<file path="config.mk">
export PLATFORM = asap7
export DESIGN_NAME = serial_deserializer
export DESIGN_NICKNAME = d
export VERILOG_FILES = /design/src/rtl/shift_pkg.sv /design/src/rtl/deser_out_buf.sv /design/src/rtl/serial_deserializer.sv
export SDC_FILE = /design/constraint.sdc
export NUM_CORES = 1
export LEC_CHECK = 0
export ABC_AREA = 1
export BUFFER_PORTS_ARGS = -buffer_cell BUFx2_ASAP7_75t_R
export CORE_UTILIZATION = 30
export CORNER = TC
export CTS_CLUSTER_DIAMETER = 25
export DETAILED_ROUTE_END_ITERATION = 12
export GPL_TIMING_DRIVEN = 0
export PLACE_DENSITY_LB_ADDON = 0.25
export SLEW_MARGIN = 15
export SYNTH_ARGS = -nofsm -noshare
export SYNTH_HDL_FRONTEND = slang
export SYNTH_SLANG_ARGS = --single-unit
</file>
<file path="constraint.sdc">
# times in ps, capacitances in fF
create_clock -name clk -period 520 [get_ports clk]
set_input_delay 26 -clock clk [delete_from_list [all_inputs] [get_ports clk]]
set_output_delay 26 -clock clk [all_outputs]
set_load 1 [all_outputs]
</file>
<file path="src/rtl/shift_pkg.sv">
// Shared state encodings and reset constants for the serial deserializer.
// No logic; types and constants only.
// Imported by every file of the deserializer.
package shift_pkg;

   // Deserializer FSM: IDLE when no bits of a word are held, SHIFT otherwise
   typedef enum logic {
      ST_IDLE  = 1'b0,
      ST_SHIFT = 1'b1
   } state_t;

   // Value loaded into the shifter and the output buffer on reset
   localparam logic [31:0] RESET_WORD = 32'd0;

endpackage

</file>
<file path="src/rtl/deser_out_buf.sv">
// Single-entry valid/ready holding register for assembled words, with sticky overrun.
// Latency: a loaded word is visible on dout/dout_valid the cycle after its load strobe.
// Backpressure: a load while full and not being drained drops the new word and sets overrun.
module deser_out_buf
   import shift_pkg::*;
#(
   parameter int WIDTH = 4
) (
   input  logic             clk,
   input  logic             R,
   input  logic             load,
   input  logic [WIDTH-1:0] word,
   input  logic             dout_ready,
   output logic [WIDTH-1:0] dout,
   output logic             dout_valid,
   output logic             overrun
);

   logic [WIDTH-1:0] dout_q, dout_d;
   logic             vld_q, vld_d;
   logic             ovr_q, ovr_d;

   // Next-state: load if the slot is free or being drained, else drop; otherwise consume
   always_comb begin
      dout_d = dout_q;
      vld_d  = vld_q;
      ovr_d  = ovr_q;
      if (load) begin
         if (!vld_q || dout_ready) begin
            dout_d = word;
            vld_d  = 1'b1;
         end else begin
            ovr_d = 1'b1;
         end
      end else if (vld_q && dout_ready) begin
         vld_d = 1'b0;
      end
   end

   // Buffer registers; overrun is cleared only by reset
   always_ff @(posedge clk) begin
      if (R) begin
         dout_q <= RESET_WORD[WIDTH-1:0];
         vld_q  <= 1'b0;
         ovr_q  <= 1'b0;
      end else begin
         dout_q <= dout_d;
         vld_q  <= vld_d;
         ovr_q  <= ovr_d;
      end
   end

   assign dout       = dout_q;
   assign dout_valid = vld_q;
   assign overrun    = ovr_q;

endmodule

</file>
<file path="src/rtl/serial_deserializer.sv">
// Bit-serial to WIDTH-bit parallel deserializer with sof resync and a one-word output buffer.
// Latency: word visible on dout one clk after the edge that captures its last bit.
// Backpressure: none toward the serial side; words completing into a stalled buffer are dropped (overrun).
module serial_deserializer
   import shift_pkg::*;
#(
   parameter int WIDTH     = 4,
   parameter bit MSB_FIRST = 1'b1
) (
   input  logic             clk,
   input  logic             R,
   input  logic             sin,
   input  logic             sin_valid,
   input  logic             sof,
   output logic [WIDTH-1:0] dout,
   output logic             dout_valid,
   input  logic             dout_ready,
   output logic             overrun,
   output logic             busy
);

   localparam int CW = (WIDTH > 1) ? $clog2(WIDTH) : 1;

   logic [WIDTH-1:0] sh_q, sh_d, base_sh, next_sh;
   logic [CW-1:0]    cnt_q, cnt_d, base_cnt;
   state_t           st_q, st_d;
   logic             load;

   // Shift direction selected at elaboration; a 1-bit word is just the incoming bit
   generate
      if (WIDTH == 1) begin : g_w1
         assign next_sh = sin;
      end else if (MSB_FIRST) begin : g_msb
         assign next_sh = {base_sh[WIDTH-2:0], sin};
      end else begin : g_lsb
         assign next_sh = {sin, base_sh[WIDTH-1:1]};
      end
   endgenerate

   // Next-state: sof restarts the word, the WIDTH-th bit completes it and loads the buffer
   always_comb begin
      base_sh  = sof ? RESET_WORD[WIDTH-1:0] : sh_q;
      base_cnt = sof ? '0 : cnt_q;
      sh_d     = sh_q;
      cnt_d    = cnt_q;
      st_d     = st_q;
      load     = 1'b0;
      if (sin_valid) begin
         sh_d = next_sh;
         if (base_cnt == CW'(WIDTH - 1)) begin
            cnt_d = '0;
            st_d  = ST_IDLE;
            load  = 1'b1;
         end else begin
            cnt_d = base_cnt + CW'(1);
            st_d  = ST_SHIFT;
         end
      end
   end

   // FSM, bit counter and shifter registers; reset discards any partial word
   always_ff @(posedge clk) begin
      if (R) begin
         st_q  <= ST_IDLE;
         sh_q  <= RESET_WORD[WIDTH-1:0];
         cnt_q <= '0;
      end else begin
         st_q  <= st_d;
         sh_q  <= sh_d;
         cnt_q <= cnt_d;
      end
   end

   assign busy = (st_q == ST_SHIFT);

   deser_out_buf #(
      .WIDTH(WIDTH)
   ) u_out_buf (
      .clk        (clk),
      .R          (R),
      .load       (load),
      .word       (next_sh),
      .dout_ready (dout_ready),
      .dout       (dout),
      .dout_valid (dout_valid),
      .overrun    (overrun)
   );

endmodule

</file>
# After elaboration in Yosys (flattened, before gate mapping)
# Cells that the tools add are included.
[classes] shifts=0 add_sub_neg=1 div=0 bitwise_logic=1 reduce_logical=7 n_lt_le_gt_ge=0 n_mul=0 eq_ne=2 mux=9
[op_table] op="1-bit 2-to-1 mux" count=6
[op_table] op="2-bit AND reduction" count=3
[op_table] op="2-bit 2-to-1 mux" count=2
[op_table] op="3-bit 2-to-1 mux" count=1
[op_table] op="2-bit by 1-bit adder with 2-bit output, second input constant" count=1
[op_table] op="2-bit equality test, second input constant" count=1
[op_table] op="2-bit by 1-bit != test with 1-bit output, second input constant" count=1
[op_table] op="2-bit nonzero test" count=1
[op_table] op="1-bit logical AND" count=1
[op_table] op="1-bit logical NOT" count=1
[op_table] op="1-bit logical OR" count=1
[op_table] op="1-bit NOT" count=1
[totals] elab_cells=26 rom_bits=0 mem_count=0 output_inout_bits=7 ram_bits=0 in_bits=6 latch_bits=0 regBits=12

# Logic depth before layout (Yosys ltp)
# Gate-level depths: netlist of the first run.
[logic_depth] depth_word=6 depth_mapped=6 mapped_depth_nobuf=5

# Modules after synthesis
# From an unflattened synthesis of the first run, not the netlist that was laid out.
[unflattened] hier_cells=68 hier_area_um2=9.433
[modules_own_cells] module="serial_deserializer" area_each_um2=5.468 n_inst=1 seq_area_each_um2=1.750 cells_each=38
[modules_own_cells] module="deser_out_buf" area_each_um2=3.966 n_inst=1 seq_area_each_um2=1.750 cells_each=30

# Worst setup path before layout of the first run
# Ideal clock, no wire load.
[synth_path] path_type="flip-flop to flip-flop" start="register cnt_q[0]" end="register u_out_buf.dout_q[0] (netlist: u_out_buf.dout[0])" path_buffers=0 period_less_slack_ps=174.4 setup_slack_ps=345.6 required_time_ps=499.5 path_stages_with_launch=5 arrival_ps=153.9 setup_ps=20.5 path_cell_list="DFFHQNx1 -> NOR3x2 -> NAND3x2 -> OAI21x1 -> NOR2x2"
[synth_between] elab_chain_cells=5
[synth_lines] element="from (decl)" line="serial_deserializer.sv:25" text="logic [CW-1:0] cnt_q, cnt_d, base_cnt;"
[synth_lines] element="from (signal assigned)" line="serial_deserializer.sv:70" text="cnt_q <= cnt_d;"
[synth_lines] element="2-bit 2-to-1 mux" line="serial_deserializer.sv:43" text="base_cnt = sof ? '0 : cnt_q;"
[synth_lines] element="2-bit equality test" line="serial_deserializer.sv:50" text="if (base_cnt == CW'(WIDTH - 1)) begin"
[synth_lines] element="1-bit 2-to-1 mux" line="serial_deserializer.sv:50"
[synth_lines] element="1-bit 2-to-1 mux" line="serial_deserializer.sv:48" text="if (sin_valid) begin"
[synth_lines] element="2-bit AND reduction (no source line)"
[synth_lines] element="to (signal assigned)" line="deser_out_buf.sv:43" text="dout_q <= RESET_WORD[WIDTH-1:0];"
[synth_lines] element="to (signal assigned)" line="deser_out_buf.sv:47" text="dout_q <= dout_d;"
[synth_lines] element="to (decl)" line="deser_out_buf.sv:19" text="logic [WIDTH-1:0] dout_q, dout_d;"
# No other way between the ends.
# A chain may end at the register's enable or synchronous reset.

# Worst setup path in the final report of the first run
# Same ends and word-level chain as after synthesis.

==> results of run 1 <==
[layout make-up]
cell class | instances | area [µm²]
plain buffers | 2 | 0.233
clock buffers | 3 | 0.219
fillers | 154 | 16.3
inverters | 11 | 0.496
multi-input cells | 36 | 4.24
flip-flops and latches | 12 | 3.50
well taps | 38 | 1.11
repair buffers | 11 | 0.802
[what timing repair did]
action | CTS | global route
endpoints found under the setup margin | 0 | 0
hold endpoints to repair | 1 | 0
hold buffers | 1 | 0
[cells in the final DEF, fill, tap and decap left out]
master,instances
OA21x2,1
BUFx3,1
OR2x4,1
NOR2x1,5
INVx1,10
NOR3x2,1
AND2x2,4
INVx2,1
AOI21x1,2
NOR2x2,4
NAND2x1,5
DFFHQNx1,12
BUFx2,14
OA211x2,4
NAND3x2,1
BUFx6f,1
AOI211x1,1
OAI21x1,5
OR3x1,1
AND3x1,1
[critical path: stages (launching register included)]
cell      delay, ps
DFFHQNx1         81
NOR3x2           26
NAND3x2          30
AND2x2           31
NOR2x2           10
[registers in the layout, indices dropped and copies added, names as in the netlist]
signal                flops
u_out_buf.dout            4
sh_q                      3
cnt_q                     2
busy                      1
u_out_buf.dout_valid      1
u_out_buf.overrun         1
[per-stage QoR]
stage | power [mW] | util | hold WS [ps] | setup slack, ps
after CTS | 0.0504 | 0.394 | 9.54 | 336
after global routing | 0.0517 | 0.394 | 10.5 | 329
final | 0.0500 | 0.394 | 9.89 | 337
after detailed placement | 0.0365 | 0.384 | 44.8 | 335
after floorplan | 0.0352 | - | 20.7 | 346
after global placement | 0.0365 | 0.384 | 44.8 | 337
[where the power goes]
group	leakage [nW]	internal, mW	total, mW	switching [mW]
registers	2.67	0.0282	0.0294	0.00119
clock network	0.205	0.00596	0.0145	0.00850
logic	5.63	0.00273	0.00607	0.00333
[final timing paths]
| path | to | from | cells after the start |
|---|---|---|---|
| worst max-delay path | u_out_buf.dout[0]$_SDFFE_PP0P_ | cnt_q[0]$_SDFFE_PP0P_ | 4 |
| worst min-delay path | u_out_buf.dout[0]$_SDFFE_PP0P_ | sin | 3 |
| worst max register to register | u_out_buf.dout[0]$_SDFFE_PP0P_ | cnt_q[0]$_SDFFE_PP0P_ | 4 |
| worst min register to register | u_out_buf.overrun$_SDFFE_PP0P_ | u_out_buf.overrun$_SDFFE_PP0P_ | 1 |
[cells by family after synthesis]
| family | Yosys count |
|---|---|
| AO/OA/AOI/OAI | 13 |
| buffers and inverters | 13 |
| flip-flops | 12 |
| AND/OR/NAND/NOR | 23 |
[routing by layer]
layer	part of all wire	vias to the layer above	GRT usage
M1	-	218	-
M2	0.40	248	0.0693
M3	0.45	22	0.0592
M4	0.052	12	0.0122
M5	0.078	0	0.0307
M6	0	0	0
M7	0	-	0
==> impl_metrics.csv, run 1 <==
group,metric,value,unit
synthesis,synth_area,8.47,µm²
grt,overflow,0,
routing,wl_m4,6,µm
clock_network,h-tree-depth,1,
synthesis,seq_area_frac_synth,0.413,
routing,vias,500,
synthesis,yosysMostFrequentCell,"DFFHQNx1",
routing,firstDrtPassIters,2,
synthesis,synth_comb_area_leader,"simple AND/OR/NAND/NOR gates",
floorplanning,start_util,0.315,
finish,final_nets,83,
finish,n_antenna_cell,0,
clock_network,ctsResizeCount,0,
synthesis,netlist.top_cell.by_area,"DFFHQNx1",
synthesis,synth_compound_area_frac,0.184,
hold_path,min_path_type,"in -> reg",
routing,wirelength,115,µm
synthesis,synth_cells,61,
floorplanning,fp.dieArea,53.5,µm²
placed_design,placed_area,10.3,µm²
timing,finalClockSkew,2.25,ps
finish,finalInstanceArea,10.6,µm²
timing,fin_crit_sh,0.352,
routing,drc,0,
synthesis,synth_cell_types,19,
clock_network,cts.sinks,12,
clock_network,clk_pin_slew,22,ps
grt,grt_pass1_vias,533,
timing,setup_tns,0,ps
placed_design,dp_hpwl,90.9,µm
finish,finalNonFillerCells,113,
floorplanning,io_pins,13,
setup_path,critical_path_class,"reg -> reg",
setup_path,endpoint_kind,"flop",
synthesis,yosysWarnings,1,
synthesis,synth_top_area_frac,0.413,
job,cap_violations,0,
grt,grt_pass1_wl,221,µm
clock_network,cts_setup_buffers,0,
power,power_density,4710,mW/mm²
timing,worstMarginPinSlew,79.8,ps
routing,vias_per_cell,4.42,
floorplanning,core_area,26.9,µm²
synthesis,synthAdderAreaFrac,0,
finish,syn_to_final_growth,25.1,%
floorplanning,fp.dieH,7.31,µm
routing,drtIter0Drc,1,
synthesis,synthTopCellsByCount,"DFFHQNx1, INVx1, NAND2x1, NOR2x1, OAI21x1",
placed_design,io_buffers,10,
timing,slew_violations,0,
routing,ant_nets,0,
power,vdd_ir_drop_max,1.05,mV
setup_path,crit_path_start_kind,"flop",
clock_network,cts_buffer_depth,2,
clock_network,clockRootBuffer,"BUFx2",
synthesis,syn_nets,67,
timing,fmax,5470,MHz
floorplanning,die_x,7.31,µm
synthesis,synth-async-reset-ratio,0,
synthesis,synthTopCellsByArea,"DFFHQNx1, NOR2x2, OAI21x1",
synthesis,synth-simple-area-share,0.317,
routing,routed-wl-m3,52,µm
timing,relSlewSlack,0.751,
clock_network,tritoncts,"built",
placed_design,placed_cells,109,
placed_design,place.gp.congestion,0.460,
clock_network,cts_buffers,3,
timing,rsz0062_at_grt,"no",
timing,setup_viol,0,
clock_network,insertion_delay,40,ps
finish,drive_above_1_share,0.440,
synthesis,yosys_most_used_dff,"DFFHQNx1",
routing,wl_per_cell,1.02,µm
power,leakage,8.51,nW
setup_path,worstPathMaxFanout,8,
setup_path,r2r_setup_slack,337,ps
run_status,status,"finished clean",
timing,finalHoldViolCount,0,
floorplanning,row_count,19,
timing,fin_crit,183,ps
synthesis,synth_seq_cells,12,
setup_path,arrival,220,ps
synthesis,syn_avg_cell_area,0.139,µm²
grt,grt_max_degree,10,
synthesis,synth_xor_area_frac,0,
routing,wl_m2,46,µm
grt,grt_usage,0.0343,
setup_path,required,557,ps
Note: power is estimated with default switching activity, not from simulation.
==> run 2, diff against run 1 <==
==> constraint.sdc (replaced) <==
# times in ps, capacitances in fF
create_clock -name clk -period 180 [get_ports clk]
set_input_delay 9 -clock clk [delete_from_list [all_inputs] [get_ports clk]]
set_output_delay 9 -clock clk [all_outputs]
set_load 1 [all_outputs]
==> run 2 against run 1 <==
Against the previous run:
- fmax grew 6.6%
- routed wire length grew 7.8%
- power grew to 3.0 times the previous value
- critical path depth is the same
- final cell count grew 6.2%
- clock skew grew 0.11 ps
- non-clock buffer count grew 7
- sequential cell count is the same
- highest routed layer unchanged
==> impl_metrics.csv, run 2 (same netlist as run 1, synthesis figures left out) <==
group,metric,value,unit
grt,grt_pass1_wl,227,µm
hold_path,min_path_type,"in -> reg",
placed_design,placed_area,10.3,µm²
run_status,status,"finished clean",
floorplanning,fp.dieArea,53.5,µm²
grt,busiest_layer,"M2",
setup_path,path_cells,"NOR3x2 > NAND3x2 > AND2x2 > NOR2x2",
finish,mostFrequentLayoutCells,"BUFx2, INVx1, DFFHQNx1",
finish,final_nets,90,
grt,grt_usage,0.0348,
placed_design,pre_cts_ws,-5.49,ps
timing,setup_slack,8.42,ps
floorplanning,core_area,26.9,µm²
setup_path,crit_path_start_kind,"flop",
timing,setup_viol,0,
placed_design,placed_cells,109,
clock_network,clk_pin_slew,21,ps
timing,fin_crit,172,ps
setup_path,crit_family,"simple AND/OR/NAND/NOR gates",
routing,vias_per_cell,4.58,
floorplanning,row_count,19,
job,cap_violations,0,
power,power,0.148,mW
timing,worstMarginPinSlew,80.5,ps
power,vdd_ir_drop_max,3.40,mV
finish,finalInstanceArea,11.2,µm²
floorplanning,fp.dieH,7.31,µm
setup_path,worstPathMaxFanout,8,
grt,use_m3,0.0629,
grt,globalRoutem4Util,0.0130,
setup_path,endpoint_kind,"flop",
floorplanning,io_pins,13,
clock_network,cts.sinks,12,
routing,wl_per_cell,1.03,µm
finish,fillers,152,
setup_path,cpMaxStageDelayCell,"DFFHQNx2",
timing,fmax,5830,MHz
timing,timing.hold.ws,6.18,ps
timing,finalHoldViolCount,0,
power,leakage,9.36,nW
placed_design,place.gp.congestion,0.460,
setup_path,required,208,ps
routing,ant_nets,0,
grt,grt_pass1_vias,571,
setup_path,critical_path_class,"reg -> reg",
setup_path,arrival,200,ps
finish,syn_to_final_growth,32.0,%
setup_path,cp_slowest_stage_delay,75,ps
timing,slew_violations,0,
grt,grt_max_degree,10,
placed_design,dp_hpwl,90.9,µm
finish,utilization,0.416,
finish,drive_above_1_share,0.512,
grt,overflow,0,
timing,fin_crit_sh,0.953,
finish,final_common_cell,"BUFx2",
routing,firstDrtPassIters,2,
clock_network,cts_buffer_depth,2,
floorplanning,start_util,0.315,
clock_network,clockRootBuffer,"BUFx2",
clock_network,insertion_delay,40,ps
clock_network,tritoncts,"built",
grt,grtUsagem2,0.0663,
finish,n_antenna_cell,0,
routing,drtIter0Drc,7,
clock_network,h-tree-depth,1,
timing,finalClockSkew,2.36,ps
placed_design,io_buffers,10,
power,power_density,13200,mW/mm²
timing,setup_tns,0,ps
finish,largest_reg_flops,4,
setup_path,crit_buf_inv,0,
timing,rsz0062_at_grt,"no",
routing,wirelength,124,µm
routing,vias,549,
floorplanning,die_x,7.31,µm
timing,relSlewSlack,0.748,
clock_network,cts_buffers,3,
routing,drc,0,
finish,finalNonFillerCells,120,
-- run 2: cell types whose count changed in the layout (fill, tap and decap cells not counted) --
cell / previous run / this run
BUFx2: 14 / 18
BUFx3: 1 / 4
DFFHQNx1: 12 / 10
DFFHQNx2: 0 / 2
-- run 2: layout make-up --
cell class / count / area, µm² / area share
multi-input combinational: 36 / 4.24 / 0.379
sequential: 12 / 3.53 / 0.316
timing repair buffer: 18 / 1.36 / 0.121
tap: 38 / 1.11 / 0.0991
inverter: 11 / 0.496 / 0.0443
buffer: 2 / 0.233 / 0.0209
clock buffer: 3 / 0.219 / 0.0196
-- run 2: repair_timing --
item / in CTS / in global routing
hold endpoints to repair: 4 / 0
pin swaps: 0 / 0
setup endpoints to repair: 4 / 4
setup buffers: 0 / 3
hold buffers: 5 / 0
gates resized for setup: 2 / 0
-- run 2: routing by layer --
metal  routed length (µm)  share of wire
M6                      0              0
M3                     59           0.48
M5                      9          0.073
M7                      0              0
M2                     46           0.37
M4                      8          0.065
-- run 2: path summary, 6_finish.rpt --
path,depth (start not counted),slack [ps],end,from
worst max-delay path,4,8,u_out_buf.dout[1]$_SDFFE_PP0P_,cnt_q[1]$_SDFFE_PP0P_
worst min-delay path,4,6,cnt_q[1]$_SDFFE_PP0P_,R
worst max register to register,4,8,u_out_buf.dout[1]$_SDFFE_PP0P_,cnt_q[1]$_SDFFE_PP0P_
worst min register to register,1,53,u_out_buf.overrun$_SDFFE_PP0P_,u_out_buf.overrun$_SDFFE_PP0P_
-- run 2: report_power, final --
group	switching (mW)	internal, mW
logic	0.0111	0.0103
registers	0.00296	0.0819
clock network	0.0243	0.0172
total	0.0383	0.109
-- run 2: tightest hold or removal path: cells and delay by family --
kind / cells / cell delay, ps
buffers and inverters: 2 / 31
AND/OR/NAND/NOR: 1 / 15
AO/OA/AOI/OAI: 1 / 8
==> run 3, diff against run 2 <==
--- a/config.mk
+++ b/config.mk
@@ -7,8 +7,10 @@
 export LEC_CHECK = 0
 export ABC_AREA = 1
 export BUFFER_PORTS_ARGS = -buffer_cell BUFx2_ASAP7_75t_R
-export CORE_UTILIZATION = 30
+export CORE_MARGIN = 1
+export CORE_UTILIZATION = 46
 export CORNER = TC
+export CTS_BUF_LIST = BUFx8_ASAP7_75t_R
 export CTS_CLUSTER_DIAMETER = 25
 export DETAILED_ROUTE_END_ITERATION = 12
 export GPL_TIMING_DRIVEN = 0
==> run 3 against run 2 <==
Against the previous run:
- global-route usage up 0.29 points
- first-iteration DRC count up 43%
- fmax up 0.71%
==> impl_metrics.csv, run 3 (same netlist as run 1, synthesis figures left out) <==
group,metric,value,unit
finish,drive_above_1_share,0.500,
timing,finalHoldViolCount,0,
timing,timing.hold.ws,8.20,ps
setup_path,worstRegToRegCells,4,
routing,vias,503,
timing,relSlewSlack,0.759,
clock_network,clk_pin_slew,12,ps
setup_path,rr_startpoint,"cnt_q[0]$_SDFFE_PP0P_",
setup_path,r2r_setup_slack,10,ps
hold_path,hold_start,"R",
routing,wl_per_cell,0.991,µm
hold_path,worstHoldPathCells,4,
grt,grt_pass1_vias,487,
finish,finalNonFillerCells,110,
finish,final_common_cell,"BUFx2",
hold_path,hold_end,"cnt_q[1]$_SDFFE_PP0P_",
placed_design,dp_hpwl,84.4,µm
routing,wl_m2,49,µm
grt,grt_max_degree,10,
run_status,status,"finished clean",
setup_path,crit_path_start_kind,"flop",
clock_network,cts_buffers,3,
finish,syn_to_final_growth,31.8,%
floorplanning,start_util,0.497,
grt,grt_usage,0.0377,
finish,mostFrequentLayoutCells,"BUFx2, INVx1, DFFHQNx1",
finish,largest_reg_flops,4,
setup_path,critical_path_class,"reg -> reg",
timing,fmax,5870,MHz
power,leakage,9.64,nW
floorplanning,row_count,15,
clock_network,cts_buffer_depth,2,
finish,utilization,0.655,
timing,slew_violations,0,
routing,drtIter0Drc,10,
finish,final_nets,87,
timing,fin_crit,170,ps
routing,vias_per_cell,4.57,
placed_design,placed_cells,101,
clock_network,clockRootBuffer,"BUFx8",
routing,drc,0,
floorplanning,core_area,17.1,µm²
floorplanning,fp.dieArea,39.6,µm²
clock_network,tritoncts,"built",
setup_path,arrival,202,ps
clock_network,insertion_delay,42,ps
grt,overflow,0,
finish,n_antenna_cell,0,
timing,worstMarginPinSlew,77.3,ps
setup_path,endpoint_kind,"flop",
timing,fin_crit_sh,0.947,
power,vdd_ir_drop_max,6.79,mV
hold_path,min_path_type,"in -> reg",
finish,fillers,95,
floorplanning,fp.dieH,6.29,µm
routing,routed-wl-m3,46,µm
grt,grt_pass1_wl,194,µm
clock_network,cts.sinks,12,
timing,rsz0062_at_grt,"no",
routing,wirelength,109,µm
placed_design,io_buffers,10,
power,power_density,18600,mW/mm²
setup_path,r2r_end,"u_out_buf.dout[0]$_SDFFE_PP0P_",
routing,firstDrtPassIters,2,
setup_path,worstPathMaxFanout,8,
clock_network,h-tree-depth,1,
setup_path,required,211,ps
routing,wl_m4,8,µm
floorplanning,die_x,6.29,µm
job,cap_violations,0,
routing,ant_nets,0,
placed_design,place.gp.congestion,0.495,
clock_network,cts_setup_buffers,0,
timing,finalClockSkew,0.977,ps
timing,setup_viol,0,
floorplanning,io_pins,13,
## run 3: critical path, cell delays in order (launching register included)
cell and delay [ps]:
DFFHQNx2 76, NOR3x2 21, NAND3x2 21, AND2x2 29, NOR2x2 10
## run 3: worst max path at each step
stage	startpoint	to	slack (ps)	depth (start not counted)
after floorplan	cnt_q[0]$_SDFFE_PP0P_	u_out_buf.dout[0]$_SDFFE_PP0P_	6	4
after global placement	cnt_q[0]$_SDFFE_PP0P_	u_out_buf.dout[0]$_SDFFE_PP0P_	-3	4
after CTS	cnt_q[0]$_SDFFE_PP0P_	u_out_buf.dout[0]$_SDFFE_PP0P_	8	4
after global routing	cnt_q[0]$_SDFFE_PP0P_	u_out_buf.dout[0]$_SDFFE_PP0P_	2	4
final	cnt_q[0]$_SDFFE_PP0P_	u_out_buf.dout[0]$_SDFFE_PP0P_	10	4
after detailed placement	cnt_q[0]$_SDFFE_PP0P_	u_out_buf.dout[1]$_SDFFE_PP0P_	-5	4
## run 3: repair_timing
action,in CTS,in global routing
endpoints found under the setup margin,4,0
resized for setup,2,0
hold buffers,5,0
endpoints found under the hold margin,4,0
## run 3: final cells by class
cell class	instances	area, µm²	share of cell area
Multi-Input combinational cell	36	4.24	0.380
Buffer	2	0.233	0.0209
Inverter	11	0.496	0.0444
Clock buffer	4	0.700	0.0627
Sequential cell	12	3.53	0.316
Timing Repair Buffer	15	1.09	0.0979
Tap cell	30	0.875	0.0783
## run 3: per-stage QoR
step / worst slack, ps / TNS [ps] / instance area, µm² / total power [mW]
3_3_place_gp: -2.54 / -9.63 / 10.1 / 0.105
5_1_grt: 2.43 / 0 / 11.2 / 0.214
4_1_cts: 8.43 / 0 / 11.2 / 0.210
6_report: 9.62 / 0 / 11.2 / 0.208
3_5_place_dp: -4.60 / -16.7 / 10.1 / 0.105
2_1_floorplan: 5.58 / 0 / 8.47 / 0.102
## run 3: power by group
part / switching [mW] / internal (mW) / total, mW
registers: 0.00346 / 0.0829 / 0.0863
clock network: 0.0280 / 0.0749 / 0.103
logic: 0.0101 / 0.00896 / 0.0190
## run 3: layer usage
metal  part of all wire  vias to the layer above  global-route usage
M1                    -                      227                   -
M2                 0.45                      252              0.0854
M3                 0.42                       17              0.0625
M4                0.073                        7              0.0216
M5                0.046                        0              0.0169
M6                    0                        0                   0
M7                    0                        -                   0
